$ cat config.mk
export PLATFORM = ihp-sg13g2
export DESIGN_NAME = fabric_config_loader
export DESIGN_NICKNAME = d
export VERILOG_FILES = /design/src/rtl/fabric_config_loader.sv
export SDC_FILE = /design/constraint.sdc
export NUM_CORES = 1
export LEC_CHECK = 0
export BUFFER_PORTS_ARGS = -buffer_cell sg13g2_buf_1
export CAP_MARGIN = 20
export CORE_MARGIN = 17
export CORE_UTILIZATION = 48
export DETAILED_ROUTE_END_ITERATION = 6
export PLACE_DENSITY_LB_ADDON = 0.25
export SLEW_MARGIN = 10
export SYNTH_ARGS = -nofsm -noshare
export SYNTH_HDL_FRONTEND = slang
export SYNTH_SLANG_ARGS = --single-unit
$ cat constraint.sdc
create_clock -name clock -period 1.4 [get_ports clock]
set_input_delay 0.07 -clock clock [delete_from_list [all_inputs] [get_ports clock]]
set_output_delay 0.07 -clock clock [all_outputs]
set_load 0.005 [all_outputs]
$ cat src/rtl/fabric_config_loader.sv
// fabric_config_loader
//   Serial configuration loader for the fabric configuration memory. Hunts for a
//   sync byte, then receives a frame count, N {address, data} records and a CRC-8,
//   all LSB-first, one bit per cycle with cfg_valid high. Each record produces one
//   single-cycle write on the frame-write bus. The fabric stays disabled until a
//   complete, CRC-correct bitstream has been received.
//
// Ports
//   clock         rising-edge clock
//   reset         asynchronous, active-low reset
//   cfg_valid     qualifies cfg_bit; when low nothing advances
//   cfg_bit       serial bitstream bit
//   frame_we      one-cycle frame write strobe
//   frame_addr    frame address, valid with frame_we
//   frame_data    frame payload, valid with frame_we
//   busy          high between sync detection and DONE/ERROR
//   config_done   high while a good bitstream is in place
//   config_error  high after a bad count, bad address or CRC mismatch (until reset)
//   fabric_enable mirror of config_done
module fabric_config_loader #(
  parameter int unsigned FRAME_W    = 33,
  parameter int unsigned NUM_FRAMES = 58,
  parameter int unsigned ADDR_W     = 6
) (
  input  logic               clock,
  input  logic               reset,
  input  logic               cfg_valid,
  input  logic               cfg_bit,
  output logic               frame_we,
  output logic [ADDR_W-1:0]  frame_addr,
  output logic [FRAME_W-1:0] frame_data,
  output logic               busy,
  output logic               config_done,
  output logic               config_error,
  output logic               fabric_enable
);

  localparam int unsigned CntW = $clog2(FRAME_W + 1);
  localparam int unsigned AddrW1 = ADDR_W + 1;

  localparam logic [CntW-1:0]   LastByte  = CntW'(7);
  localparam logic [CntW-1:0]   LastAddr  = CntW'(ADDR_W - 1);
  localparam logic [CntW-1:0]   LastData  = CntW'(FRAME_W - 1);
  localparam logic [7:0]        NumFrames8 = 8'(NUM_FRAMES);
  // One extra bit so NUM_FRAMES == 2^ADDR_W is still representable.
  localparam logic [ADDR_W:0]   NumFramesA = AddrW1'(NUM_FRAMES);
  localparam logic [7:0]        SyncByte  = 8'hA5;

  localparam logic [2:0] StHunt  = 3'd0;
  localparam logic [2:0] StCount = 3'd1;
  localparam logic [2:0] StAddr  = 3'd2;
  localparam logic [2:0] StData  = 3'd3;
  localparam logic [2:0] StCrc   = 3'd4;
  localparam logic [2:0] StDone  = 3'd5;
  localparam logic [2:0] StError = 3'd6;

  logic [2:0]         state_q, state_d;
  logic [7:0]         sync_q, sync_d;
  logic [FRAME_W-1:0] shreg_q, shreg_d;
  logic [CntW-1:0]    bit_cnt_q, bit_cnt_d;
  logic [7:0]         frames_q, frames_d;
  logic [7:0]         crc_q, crc_d;
  logic [ADDR_W-1:0]  addr_q, addr_d;
  logic               frame_we_q, frame_we_d;
  logic [ADDR_W-1:0]  frame_addr_q, frame_addr_d;
  logic [FRAME_W-1:0] frame_data_q, frame_data_d;

  logic [7:0]         sync_shift;
  logic [FRAME_W-1:0] shreg_shift;
  logic [7:0]         field8;
  logic [ADDR_W-1:0]  field_addr;
  logic               crc_fb;
  logic [7:0]         crc_next;

  // Fields arrive LSB-first and enter at the MSB, so a completed W-bit field sits
  // in the top W bits of the shift register.
  assign sync_shift  = {cfg_bit, sync_q[7:1]};
  assign shreg_shift = {cfg_bit, shreg_q[FRAME_W-1:1]};
  assign field8      = shreg_shift[FRAME_W-1 -: 8];
  assign field_addr  = shreg_shift[FRAME_W-1 -: ADDR_W];
  assign crc_fb      = crc_q[7] ^ cfg_bit;
  assign crc_next    = {crc_q[6:0], 1'b0} ^ (crc_fb ? 8'h07 : 8'h00);

  always_comb begin
    state_d      = state_q;
    sync_d       = sync_q;
    shreg_d      = shreg_q;
    bit_cnt_d    = bit_cnt_q;
    frames_d     = frames_q;
    crc_d        = crc_q;
    addr_d       = addr_q;
    frame_we_d   = 1'b0;
    frame_addr_d = frame_addr_q;
    frame_data_d = frame_data_q;

    if (cfg_valid) begin
      case (state_q)
        StHunt, StDone: begin
          sync_d = sync_shift;
          if (sync_shift == SyncByte) begin
            state_d   = StCount;
            // Cleared so a later hunt in DONE needs eight fresh bits.
            sync_d    = '0;
            crc_d     = '0;
            bit_cnt_d = '0;
          end
        end
        StCount: begin
          shreg_d = shreg_shift;
          crc_d   = crc_next;
          if (bit_cnt_q == LastByte) begin
            bit_cnt_d = '0;
            if (field8 == 8'd0 || field8 > NumFrames8) begin
              state_d = StError;
            end else begin
              frames_d = field8;
              state_d  = StAddr;
            end
          end else begin
            bit_cnt_d = bit_cnt_q + CntW'(1);
          end
        end
        StAddr: begin
          shreg_d = shreg_shift;
          crc_d   = crc_next;
          if (bit_cnt_q == LastAddr) begin
            bit_cnt_d = '0;
            if ({1'b0, field_addr} >= NumFramesA) begin
              state_d = StError;
            end else begin
              addr_d  = field_addr;
              state_d = StData;
            end
          end else begin
            bit_cnt_d = bit_cnt_q + CntW'(1);
          end
        end
        StData: begin
          shreg_d = shreg_shift;
          crc_d   = crc_next;
          if (bit_cnt_q == LastData) begin
            bit_cnt_d    = '0;
            frame_we_d   = 1'b1;
            frame_addr_d = addr_q;
            frame_data_d = shreg_shift;
            frames_d     = frames_q - 8'd1;
            state_d      = (frames_q == 8'd1) ? StCrc : StAddr;
          end else begin
            bit_cnt_d = bit_cnt_q + CntW'(1);
          end
        end
        StCrc: begin
          // The CRC byte itself is not folded into the running CRC.
          shreg_d = shreg_shift;
          if (bit_cnt_q == LastByte) begin
            bit_cnt_d = '0;
            state_d   = (field8 == crc_q) ? StDone : StError;
          end else begin
            bit_cnt_d = bit_cnt_q + CntW'(1);
          end
        end
        StError: ;
        default: state_d = StHunt;
      endcase
    end
  end

  always_ff @(posedge clock or negedge reset) begin
    if (!reset) begin
      state_q      <= StHunt;
      sync_q       <= '0;
      shreg_q      <= '0;
      bit_cnt_q    <= '0;
      frames_q     <= '0;
      crc_q        <= '0;
      addr_q       <= '0;
      frame_we_q   <= 1'b0;
      frame_addr_q <= '0;
      frame_data_q <= '0;
    end else begin
      state_q      <= state_d;
      sync_q       <= sync_d;
      shreg_q      <= shreg_d;
      bit_cnt_q    <= bit_cnt_d;
      frames_q     <= frames_d;
      crc_q        <= crc_d;
      addr_q       <= addr_d;
      frame_we_q   <= frame_we_d;
      frame_addr_q <= frame_addr_d;
      frame_data_q <= frame_data_d;
    end
  end

  assign frame_we      = frame_we_q;
  assign frame_addr    = frame_addr_q;
  assign frame_data    = frame_data_q;
  assign busy          = (state_q == StCount) || (state_q == StAddr) ||
                         (state_q == StData)  || (state_q == StCrc);
  assign config_done   = (state_q == StDone);
  assign config_error  = (state_q == StError);
  assign fabric_enable = config_done;

endmodule

---- Word level (Yosys, flattened, before mapping) ----
Index checks and enable logic that the tools add are counted.
word-level totals
  word-level logic and storage cells ...... 83
  bits of input ports ..................... 4
  output and inout bits ................... 44
  flip-flop bits (word level) ............. 112
cells by class
  magnitude comparators ................... 2
  eq/ne operators ......................... 18
  $add $sub $neg .......................... 2
  reduce and logical (&&, ||, !) cells .... 21
  bitwise logic cells ..................... 4
  muxes and demuxes ....................... 26
operator list
  operator             count
  $mux 8               5
  $pmux 8 s2           2
  $mux 3               9
  $mux 6               4
  $pmux 6 s4           1
  $pmux 3 s6           1
  $eq 6x3->1 const B   2
  $ne 2x2->1 const B   6
  $eq 3x3->1 const B   3
  $reduce_and 3->1     3
  $eq 8x1->1 const B   1
  $eq 8x8->1           1
  $eq 8x8->1 const B   1
  $gt 8x6->1 const B   1
  $logic_not 8->1      1
  $sub 8x1->8 const B  1
  $xor 8x3->8          1
  $reduce_and 7->1     1
  $add 6x1->6 const B  1
  $eq 3x2->1 const B   2
  $eq 6x6->1 const B   1
  $ge 6x6->1 const B   1
  $reduce_and 5->1     1
  $logic_or 1x1->1     4
  other kinds (13)     19

---- Logic depth before layout (Yosys ltp) ----
Gate-level depths: netlist of the first run.
  depth in word-level cells ............... 5
  gate-level depth with buffers ........... 9
  mapped depth without buffers ............ 6

---- Least setup slack after synthesis of the first run ----
OpenSTA, ideal clock, no wires.
  path kind ............................... register -> register
  start ................................... register state_q[2]
  end ..................................... register frames_q[7]
  stages on the path, launching flop included .. 10
  period minus slack after synthesis ...... 1.173 ns
  slack ................................... 0.227 ns
  arrival ................................. 1.044 ns
  required time ........................... 1.271 ns
  cells stage by stage .................... dfrbpq_1 buf_8 nor2b_2 and2_1 buf_8 nand4_1 buf_4 a221oi_1 a21oi_1 nor3_1
between the ends
  word-level cells in the longest chain between the ends .. 3
  elaborated cells between the ends (all ways) .. 8
  classes of those cells .................. eq/ne (5); mux (1); reduce/logical (2)
RTL lines
  item                                                              RTL line  RTL
  start, declared                                                   57        logic [2:0] state_q, state_d;
  start signal, assigned                                            170       state_q <= StHunt;
  start signal, assigned                                            181       state_q <= state_d;
  $eq 3x1->1 / $eq 3x2->1 (equally long branches)                   97        case (state_q)
  $ne 2x2->1 (no line) / $reduce_bool 2->1 (equally long branches)  --
  $reduce_and 5->1 (no line)                                        --
  end signal, assigned                                              185       frames_q <= frames_d;
  end, declared                                                     61        logic [7:0] frames_q, frames_d;
Parallel ways exist; a longest one is shown, timed or not.
A chain may end at the register's enable or synchronous reset.

---- Worst setup path in the final report of the first run ----
  start ................................... register sync_q[6]
  end ..................................... register bit_cnt_q[5]
between the ends
  word-level cells in the longest chain between the ends .. 3
RTL lines
  item                        RTL line  RTL
  start, declared             58        logic [7:0] sync_q, sync_d;
  start signal, assigned      182       sync_q <= sync_d;
  $eq 8x8->1                  100       if (sync_shift == SyncByte) begin
  $ne 2x2->1 (no line)        --
  $reduce_and 3->1 (no line)  --
  end signal, assigned        184       bit_cnt_q <= bit_cnt_d;
  end, declared               60        logic [CntW-1:0] bit_cnt_q, bit_cnt_d;
No other way between the ends.

==> metrics.txt, run 1 <==
Worst R2R Path Depth=6; crit end category=flip-flop; Min-Delay Path Depth=4; Clock Latency Late Sink=330 ps; Max Fclk=0.771 GHz; worst flop-to-flop path startpoint=sync_q[6]$_DFFE_PN0P_; Period Utilization, post-route=92.7%; Metal3 routed WL=6450 um; Final nets=536; Setup CP Type=flip-flop to flip-flop; max-cap violation count=0; post-route ant nets=0; Mapped Avg Cell Area=21.5 um2; I/O pin count=48; commonest non-fill, non-tap cells in the layout=109 x dfrbpq_1, 101 x buf_1, 87 x mux2_1; Area Growth Syn to Fin=9.73%; sequential-to-total area share from yosys stat=58.3%; WL final=13900 um; final hold vios=0; worst slew pin tran=289 ps; Netlist cell types=33; Inst Count DP=512; Final WS setup=103 ps; Initial Util=49.2%; wire length on Metal2=7100 um; TritonRoute pass-1 iters=4; Port Buf Inserts=47; largest net degree at the start of global routing=17; synthesized area=0.00925 mm2; P per Cell Area=894 mW/mm2; CTS max path bufs=2; Final min period=1300 ps; yosys warns=1; Post-CTS Hold Fix Bufs=0; Congestion Overflow GR=0; Min-Delay Endpoint=sync_q[7]$_DFFE_PN0P_; worst reg-to-reg setup slack=100 ps; die width=173 um; Synth Flop Type=dfrbpq_1; n_diodes=0; Die Ht=173 um; Placement Setup Slack=38.0 ps; DRC errors left=0; # Taps=0; Core ar.=0.0188 mm2; CTS buffer count=17; Worst R2R End=bit_cnt_q[5]$_DFFE_PN0P_; root buf cell=buf_4; CTS tree=built; Finished Layout Cells=532; pins over their fanout limit=1; maximum VDD drop=0.0224 V; vias per inst=6.30; first-pass GRT wire length=22800 um; Final TNS setup=0 ps; commonest non-fill, non-tap cell in the layout=dfrbpq_1; Worst Min Path Start=cfg_bit; FP Rows=36; total number of vias=3353; startpoint class of the critical path=flip-flop; GP Congestion=0.500; routed wl Metal4=311 um; result of the run=finished with violations; violated checks=fanout limit; flops & latches, synth=110; Max Slew Vio Count=0; Max FO, Critical Path=5; Slew headroom=88.5%; initial DRC count=219; CP arrival=1520 ps; CP Data Required Time=1620 ps; Final setup viols=0; worst min path class=input pin to flip-flop; cells after synthesis=430; H-tree levels=4; drt wl/cell=26.1 um; Leak=598 nW; CTS sink cnt=110; ratio of cells with drive above 1 in the final layout=7.89%; number of global-route vias before repair=3647; die area=0.0299 mm2; Clock Pin Slew Worst Setup and Hold Paths=40 ps; antenna violations before repair=0; total track usage=6.48%; clk_skew=2.78 ps; post-DP HPWL=10700 um; Synth Net Count=434
[worst max-delay path: stages (launching register included)]
cell and delay (ps):
dfrbpq_1 200, nor2b_1 110, nand4_1 200, a21o_1 230
nand2b_2 170, nor4_1 170, a21o_1 100
[synth_stat cells (3+ instances only)]
master | number | area share [%]
nand3_1 | 13 | 1.3
buf_2 | 7 | 0.69
a21oi_1 | 13 | 1.3
nand4_1 | 9 | 1.1
a22oi_1 | 5 | 0.59
inv_1 | 17 | 1.0
buf_1 | 9 | 0.71
o21ai_1 | 35 | 3.4
nor4_1 | 9 | 1.1
xnor2_1 | 9 | 1.4
buf_8 | 5 | 1.3
nor2_1 | 23 | 1.8
a21o_1 | 5 | 0.69
mux2_1 | 87 | 17
nor3_1 | 6 | 0.59
nand3b_1 | 3 | 0.41
nand2_1 | 15 | 1.2
dfrbpq_1 | 110 | 58
and2_1 | 10 | 0.98
nor2b_1 | 11 | 1.1
buf_4 | 11 | 1.7
[worst max-delay path by stage]
stage                               end  slack, ps  cells after the start                    from
4_1_cts         shreg_q[21]$_DFFE_PN0P_         20                      6  state_q[1]$_DFFE_PN0P_
3_5_place_dp    shreg_q[18]$_DFFE_PN0P_         40                      6  state_q[1]$_DFFE_PN0P_
6_report       bit_cnt_q[5]$_DFFE_PN0P_        100                      6   sync_q[6]$_DFFE_PN0P_
3_3_place_gp    shreg_q[10]$_DFFE_PN0P_         60                      6  state_q[1]$_DFFE_PN0P_
2_1_floorplan   frames_q[7]$_DFFE_PN0P_        230                      9  state_q[2]$_DFFE_PN0P_
5_1_grt        bit_cnt_q[5]$_DFFE_PN0P_         -5                      6   sync_q[6]$_DFFE_PN0P_
[cell type report]
type / instances / area (um2)
Sequential cell: 110 / 5390
Inverter: 18 / 99.8
Clock buffer: 17 / 392
Multi-Input combinational cell: 270 / 3360
Timing Repair Buffer: 115 / 891
Fill cell: 996 / 8660
Clock inverter: 2 / 10.9
[flip-flops by register name (all words and copies together) (netlist names)]
register	count
frame_data	33
shreg_q	32
crc_q	8
frames_q	8
sync_q	7
addr_q	6
bit_cnt_q	6
frame_addr	6
state_q	3
frame_we	1
[layer usage]
| metal | GRT usage, % | vias up | share of wire (%) |
|---|---|---|---|
| Metal5 | 0 | - | 0 |
| Metal4 | 0.105 | 0 | 2.2 |
| Metal3 | 10.9 | 70 | 47 |
| Metal2 | 15.4 | 1495 | 51 |
| Metal1 | - | 1788 | - |
[cell families (layout without fill, tap and decap cells)]
kind of cell           after synthesis  count (layout)  synth area share (%)
AND/OR/NAND/NOR                    111             111                  11.0
AO/OA/AOI/OAI                       61              61                  6.45
XOR/XNOR                            11              11                  1.73
multiplexers                        87              87                  17.1
buffers and inverters               50             152                  5.47
flip-flops                         110             110                  58.3
[through the flow]
| stage | instance area [um2] | total power, mW | hold WS [ps] | utilization (%) |
|---|---|---|---|---|
| after floorplan | 9250 | 7.06 | 167 | - |
| after global placement | 9710 | 7.50 | 285 | 51.6 |
| after detailed placement | 9710 | 7.53 | 283 | 51.6 |
| after CTS | 10100 | 9.10 | 46.1 | 53.8 |
| after global routing | 10100 | 9.52 | 48.8 | 53.9 |
| final | 10100 | 9.08 | 55.8 | 53.9 |
[timing repair]
action,in CTS,in global routing
endpoints found under the setup margin,0,48
resized for setup,0,5
setup buffers,0,1
[report_power, final]
part	switching [mW]	internal, mW	total (mW)
combinational	1.08	1.04	2.12
clock	0.691	0.866	1.56
sequential	0.339	5.06	5.40
total	2.11	6.96	9.08
No activity file was read; power rests on OpenSTA's default activity.
==> run 2: changes to the inputs <==
--- a/config.mk
+++ b/config.mk
@@ -9,6 +9,7 @@
 export CAP_MARGIN = 20
 export CORE_MARGIN = 17
 export CORE_UTILIZATION = 48
+export CTS_BUF_LIST = sg13g2_buf_4 sg13g2_buf_8 sg13g2_buf_16
 export DETAILED_ROUTE_END_ITERATION = 6
 export PLACE_DENSITY_LB_ADDON = 0.25
 export SLEW_MARGIN = 10
==> run 2 against run 1 <==
Net effect:
- the flow still finishes with violations (fanout limit)
- via count up 0.39%
- fmax is 2.2% lower
- first-iteration DRC count down 18%
- clock power grew 65%
- highest routed layer is now Metal5
- cell count is 0.38% higher
- die area unchanged
- sequential share of layout area fell by 2.0 points
- non-clock buffer count rose by 2
- critical path type unchanged
- sequential power hardly changed
==> metrics.txt, run 2 (same netlist as run 1, synthesis figures left out) <==
result of the run=finished with violations (unchanged); violated checks=fanout limit (unchanged); CTS buffer count=17 (unchanged); die width=173 um (unchanged); Design Area, Final=0.0105 mm2 (was 0.0101 mm2); die area=0.0299 mm2 (unchanged); final core occ=56.0% (was 53.9%); CTS max path bufs=2 (unchanged); Clock Latency Late Sink=460 ps (was 330 ps); Max Fclk=0.754 GHz (was 0.771 GHz); vias per inst=6.30 (about the same); final hold vios=0 (unchanged); n_diodes=0 (unchanged); number of global-route vias before repair=3662 (was 3647); max FFs per register=33 (unchanged); Area Growth Syn to Fin=13.9% (was 9.73%); area of the multi-input gates=0.00337 mm2 (was 0.00336 mm2); worst min path class=input pin to asynchronous set/reset pin (was input pin to flip-flop); Worst R2R Path Depth=7 (was 6); CP arrival=1630 ps (was 1520 ps); CTS sink cnt=110 (unchanged); Max FO, Critical Path=5 (unchanged); startpoint class of the critical path=flip-flop (unchanged); Port Buf Inserts=47 (unchanged); Congestion Overflow GR=0 (unchanged); maximum VDD drop=0.0110 V (was 0.0224 V); total number of vias=3366 (was 3353); Max Slew Vio Count=0 (unchanged); Final min period=1330 ps (was 1300 ps); Core ar.=0.0188 mm2 (unchanged); CP Data Required Time=1710 ps (was 1620 ps); crit end category=flip-flop (unchanged); commonest non-fill, non-tap cell in the layout=dfrbpq_1 (unchanged); post-DP HPWL=10700 um (unchanged); total track usage=6.50% (was 6.48%); fillers=965 (was 996); worst slew pin tran=329 ps (was 289 ps); worst flop-to-flop path startpoint=bit_cnt_q[1]$_DFFE_PN0P_ (was sync_q[6]$_DFFE_PN0P_); DRC errors left=0 (unchanged); ratio of cells with drive above 1 in the final layout=8.61% (was 7.89%); drt wl/cell=26.0 um (was 26.1 um); first-pass GRT wire length=22800 um (about the same); CTS tree=built (unchanged); Clock Pin Slew Worst Setup and Hold Paths=40 ps (about the same); clk_skew=4.11 ps (was 2.78 ps); post-route ant nets=0 (unchanged); max-cap violation count=0 (unchanged); FF+latch area=0.00539 mm2 (unchanged); FP Rows=36 (unchanged); TritonRoute pass-1 iters=4 (unchanged); worst setup path start=bit_cnt_q[1]$_DFFE_PN0P_ (was sync_q[6]$_DFFE_PN0P_); pins over their fanout limit=1 (unchanged); antenna violations before repair=0 (unchanged); Placed Area=0.00971 mm2 (unchanged); Setup CP Type=flip-flop to flip-flop (unchanged); root buf cell=buf_4 (unchanged); Slew headroom=86.9% (was 88.5%); I/O pin count=48 (unchanged); P per Cell Area=960 mW/mm2 (was 894 mW/mm2); Leak=586 nW (was 598 nW); Final setup viols=0 (unchanged); Final nets=538 (was 536); Initial Util=49.2% (unchanged); WL final=13900 um (about the same); initial DRC count=179 (was 219); # Taps=0 (unchanged); H-tree levels=4 (unchanged); commonest non-fill, non-tap cells in the layout=109 x dfrbpq_1, 100 x buf_1, 87 x mux2_1 (was 109 x dfrbpq_1, 101 x buf_1, 87 x mux2_1); Period Utilization, post-route=94.8% (was 92.7%); Die Ht=173 um (unchanged); largest net degree at the start of global routing=17 (unchanged); GP Congestion=0.500 (unchanged)
[run 2: repair_timing]
action,in CTS,in global routing
pin swaps,0,3
setup buffers,0,1
setup endpoints to repair,2,49
endpoints found under the hold margin,5,0
gates resized for setup,1,8
hold buffers,2,0
[run 2: critical path: stages, from the launching register on]
cell	delay (ps)
dfrbpq_1	220
and2_1	150
nand4_1	170
buf_1	130
nand3_1	60
nor2b_1	190
a21oi_1	100
nor3_1	160
[run 2: final cells by class]
cell class | count | share of cell area, %
clock buffers | 17 | 7.02
multi-input cells | 270 | 32.0
repair buffers | 117 | 8.78
clock inverters | 2 | 0.103
inverters | 18 | 0.964
flip-flops and latches | 110 | 51.2
[run 2: metal layers]
layer,share of wire [%],GRT usage (%),wire (um)
Metal5,0.094,0,13
Metal4,1.7,0.105,235
Metal3,46,10.8,6440
Metal2,52,15.6,7170
[run 2: final timing paths]
check                                        endpoint  slack (ps)
hold / removal                     frame_we$_DFF_PN0_         100
max in group asynchronous     shreg_q[26]$_DFFE_PN0P_         990
setup reg to reg               state_q[1]$_DFFE_PN0P_          70
min in group clock         frame_data[32]$_DFFE_PN0P_         280
hold reg to reg            frame_data[32]$_DFFE_PN0P_         280
setup / recovery               state_q[1]$_DFFE_PN0P_          70
[run 2: report_power, final]
| part | internal [mW] | switching (mW) | total [mW] |
|---|---|---|---|
| sequential | 5.06 | 0.339 | 5.40 |
| combinational | 1.05 | 1.08 | 2.13 |
| clock | 1.75 | 0.831 | 2.58 |
| total | 7.86 | 2.25 | 10.1 |
[run 2: through the flow]
| step | hold WS [ps] | worst slack [ps] | total power, mW | setup TNS [ps] | std cells |
|---|---|---|---|---|---|
| floorplan | 167 | 227 | 7.06 | 0 | 430 |
| global placement | 285 | 63.5 | 7.50 | 0 | 512 |
| detailed placement | 283 | 38.0 | 7.53 | 0 | 512 |
| CTS | 118 | 27.4 | 10.1 | 0 | 533 |
| global route | 140 | -18.5 | 10.6 | -18.5 | 534 |
| finish | 104 | 73.3 | 10.1 | 0 | 534 |
==> run 3: changes to the inputs <==
--- a/config.mk
+++ b/config.mk
@@ -5,6 +5,7 @@
 export SDC_FILE = /design/constraint.sdc
 export NUM_CORES = 1
 export LEC_CHECK = 0
+export ABC_AREA = 1
 export BUFFER_PORTS_ARGS = -buffer_cell sg13g2_buf_1
 export CAP_MARGIN = 20
 export CORE_MARGIN = 17
@@ -12,6 +13,7 @@
 export CTS_BUF_LIST = sg13g2_buf_4 sg13g2_buf_8 sg13g2_buf_16
 export DETAILED_ROUTE_END_ITERATION = 6
 export PLACE_DENSITY_LB_ADDON = 0.25
+export RECOVER_POWER = 50
 export SLEW_MARGIN = 10
 export SYNTH_ARGS = -nofsm -noshare
 export SYNTH_HDL_FRONTEND = slang
==> run 3 against run 2 <==
Net effect:
- the flow still finishes with violations (fanout limit)
- via count is 15% higher
- utilization is 0.062 points lower
- clock skew is 3.3 ps higher
- critical path depth stayed put
- synthesized cell count is 33% higher
- design area is 0.93% higher
- setup slack better by 65 ps
- critical path type unchanged
- critical endpoint is now frame_addr[1]$_DFFE_PN0P_
- largest cell class unchanged
- highest routed layer is now Metal4
==> metrics.txt, run 3 <==
result of the run=finished with violations (unchanged); violated checks=fanout limit (unchanged); most frequent cell after synthesis=nand2_1 (was dfrbpq_1); Final nets=677 (was 538); FP Rows=36 (unchanged); Post-CTS Hold Fix Bufs=0 (was 2); clk_skew=7.43 ps (was 4.11 ps); startpoint class of the critical path=flip-flop (unchanged); yosys warns=1 (unchanged); max-cap violation count=0 (unchanged); Die Ht=174 um (was 173 um); post-DP HPWL=11200 um (was 10700 um); RSZ-0062 raised after global routing=no; CP endpoint=frame_addr[1]$_DFFE_PN0P_ (was state_q[1]$_DFFE_PN0P_); Final min period=1260 ps (was 1330 ps); CP arrival=1440 ps (was 1630 ps); post-route ant nets=0 (unchanged); area share of xor/xnor cells in the synthesized design=2.16% (was 1.73%); worst reg-to-reg setup slack=140 ps (was 70 ps); total number of vias=3868 (was 3366); largest net degree at the start of global routing=17 (unchanged); largest area contributor in the netlist=dfrbpq_1 (unchanged); Clock Latency Late Sink=290 ps (was 460 ps); wire length on Metal2=7530 um (was 7170 um); sequential-to-total area share from yosys stat=57.2% (was 58.3%); Congestion Overflow GR=0 (unchanged); Core ar.=0.0190 mm2 (was 0.0188 mm2); Period Utilization, post-route=90.1% (was 94.8%); die width=174 um (was 173 um); first-pass GRT wire length=24400 um (was 22800 um); Leak=583 nW (was 586 nW); fillers=1036 (was 965); antenna violations before repair=0 (unchanged); top cell type's share of synthesized area=57.2% (was 58.3%); Synth area leaders=dfrbpq_1 57%, nand2_1 12%, o21ai_1 8.3% (was dfrbpq_1 58%, mux2_1 17%, o21ai_1 3.4%); number of global-route vias before repair=3992 (was 3662); Final setup viols=0 (unchanged); CTS max path bufs=2 (unchanged); Max FO, Critical Path=8 (was 5); CTS sink cnt=110 (unchanged); GP Congestion=0.490 (was 0.500); Synth Flop Type=dfrbpq_1 (unchanged); total track usage=6.78% (was 6.50%); n_diodes=0 (unchanged); maximum VDD drop=0.0203 V (was 0.0110 V); TritonRoute pass-1 iters=4 (unchanged); area of the multi-input gates=0.00332 mm2 (was 0.00337 mm2); Setup CP Type=flip-flop to flip-flop (unchanged); DRC errors left=0 (unchanged); # Taps=0 (unchanged); P per Cell Area=963 mW/mm2 (was 960 mW/mm2); FF+latch area=0.00539 mm2 (unchanged); Placement Setup Slack=126 ps (was 38.0 ps); Final TNS setup=0 ps (unchanged); routed wl Metal4=334 um (was 235 um); simple-gate area share of the yosys netlist=21.8% (was 11.0%); H-tree levels=4 (unchanged); largest family of logic cells by synthesized area=simple AND/OR/NAND/NOR gates (was multiplexers); root buf cell=buf_8 (was buf_4); Max Fclk=0.792 GHz (was 0.754 GHz); Area Growth Syn to Fin=12.9% (was 13.9%); Post-synth top cells=150 x nand2_1, 110 x dfrbpq_1, 86 x o21ai_1 (was 110 x dfrbpq_1, 87 x mux2_1, 35 x o21ai_1); Port Buf Inserts=47 (unchanged); die area=0.0303 mm2 (was 0.0299 mm2); mux cell area share after synthesis=1.54% (was 17.1%); worst min path class=input pin to asynchronous set/reset pin (unchanged); Initial Util=49.5% (was 49.2%); Synth Net Count=574 (was 434); worst slew pin tran=246 ps (was 329 ps); flops & latches, synth=110 (unchanged); synthesized area=0.00942 mm2 (was 0.00925 mm2); Hold WS=119 ps (was 104 ps); Netlist cell types=28 (was 33); Mapped Avg Cell Area=16.5 um2 (was 21.5 um2); drt wl/cell=21.5 um (was 26.0 um); Clock Pin Slew Worst Setup and Hold Paths=30 ps (was 40 ps); cells after synthesis=570 (was 430); commonest non-fill, non-tap cells in the layout=150 x nand2_1, 109 x dfrbpq_1, 92 x buf_1 (was 109 x dfrbpq_1, 100 x buf_1, 87 x mux2_1); crit end category=flip-flop (unchanged); I/O pin count=48 (unchanged); Worst R2R Path Depth=7 (unchanged); Metal3 routed WL=6580 um (was 6440 um); complex-gate fraction of the synthesized area=9.75% (was 6.45%); WL final=14400 um (was 13900 um); Worst R2R End=frame_addr[1]$_DFFE_PN0P_ (was state_q[1]$_DFFE_PN0P_); max FFs per register=33 (unchanged); CP Data Required Time=1570 ps (was 1710 ps); Slew headroom=90.2% (was 86.9%); Overall Power=10.2 mW (was 10.1 mW); ratio of cells with drive above 1 in the final layout=9.81% (was 8.61%); vias per inst=5.75 (was 6.30); Final WS setup=138 ps (was 73.3 ps); CTS buffer count=17 (unchanged); worst setup path start=state_q[0]$_DFFE_PN0P_ (was bit_cnt_q[1]$_DFFE_PN0P_); CTS tree=built (unchanged); worst flop-to-flop path startpoint=state_q[0]$_DFFE_PN0P_ (was bit_cnt_q[1]$_DFFE_PN0P_); Max Slew Vio Count=0 (unchanged); final hold vios=0 (unchanged); commonest non-fill, non-tap cell in the layout=nand2_1 (was dfrbpq_1); pins over their fanout limit=1 (unchanged); uppermost layer routed=Metal4 (was Metal5); initial DRC count=199 (was 179)
## run 3: changes by cell type after synthesis, sizes merged, moves of 5 or more
cell	previous run	this run
a21o	5	0
inv	18	56
nand2	15	163
nand3	13	19
buf	32	25
nand4	9	2
mux2	87	8
o21ai	35	86
nor4	9	0
and2	10	2
nor2	25	45
## run 3: power breakdown
part	switching, mW	total [mW]	internal (mW)
sequential	0.348	5.48	5.13
clock	0.852	2.57	1.71
combinational	1.36	2.20	0.845
total	2.56	10.2	7.69
## run 3: worst min path at each step
stage,start,endpoint,cells after the start
global route,reset,frames_q[4]$_DFFE_PN0P_,1
detailed placement,frames_q[7]$_DFFE_PN0P_,frames_q[7]$_DFFE_PN0P_,2
global placement,frame_data[7]$_DFFE_PN0P_,frame_data[7]$_DFFE_PN0P_,2
floorplan,reset,addr_q[0]$_DFFE_PN0P_,0
CTS,reset,frames_q[5]$_DFFE_PN0P_,1
finish,reset,frames_q[4]$_DFFE_PN0P_,1
## run 3: kinds of logic (layout without fill, tap and decap cells)
group                  Yosys count  after routing
AND/OR/NAND/NOR                256            256
flip-flops                     110            110
AO/OA/AOI/OAI                  101            101
buffers and inverters           81            184
XOR/XNOR                        14             14
multiplexers                     8              8
## run 3: per-stage QoR
step	cell area, um2	cells	util, %
2_1_floorplan	9420	570	-
3_3_place_gp	9880	654	52.0
3_5_place_dp	9880	654	52.0
4_1_cts	10600	673	56.0
5_1_grt	10600	673	56.0
6_report	10600	673	56.0
## run 3: timing repair
action,4_1_cts,5_1_grt
setup buffers,0,0
gates resized for setup,0,2
endpoints found under the setup margin,0,5
endpoints found under the hold margin,0,0
## run 3: final cells by class
cell class	count	area share [%]
Sequential cell	110	50.7
Multi-Input combinational cell	379	31.3
Timing Repair Buffer	109	7.93
Clock buffer	17	7.05
Inverter	56	2.99
Clock inverter	2	0.102
## run 3: routing by layer
metal / global-route usage (%) / up-vias
Metal2: 16.7 / 1705
Metal4: 0.223 / 0
Metal5: 0 / -
Metal3: 10.9 / 56
Metal1: - / 2107
## run 3: critical path, stage by stage (launching register included)
cell and delay [ps]:
dfrbpq_1 240, inv_4 50, nor2_2 130, nand2_2 100, nor2_2 70, nand2_2 170, buf_1 210, mux2_1 180
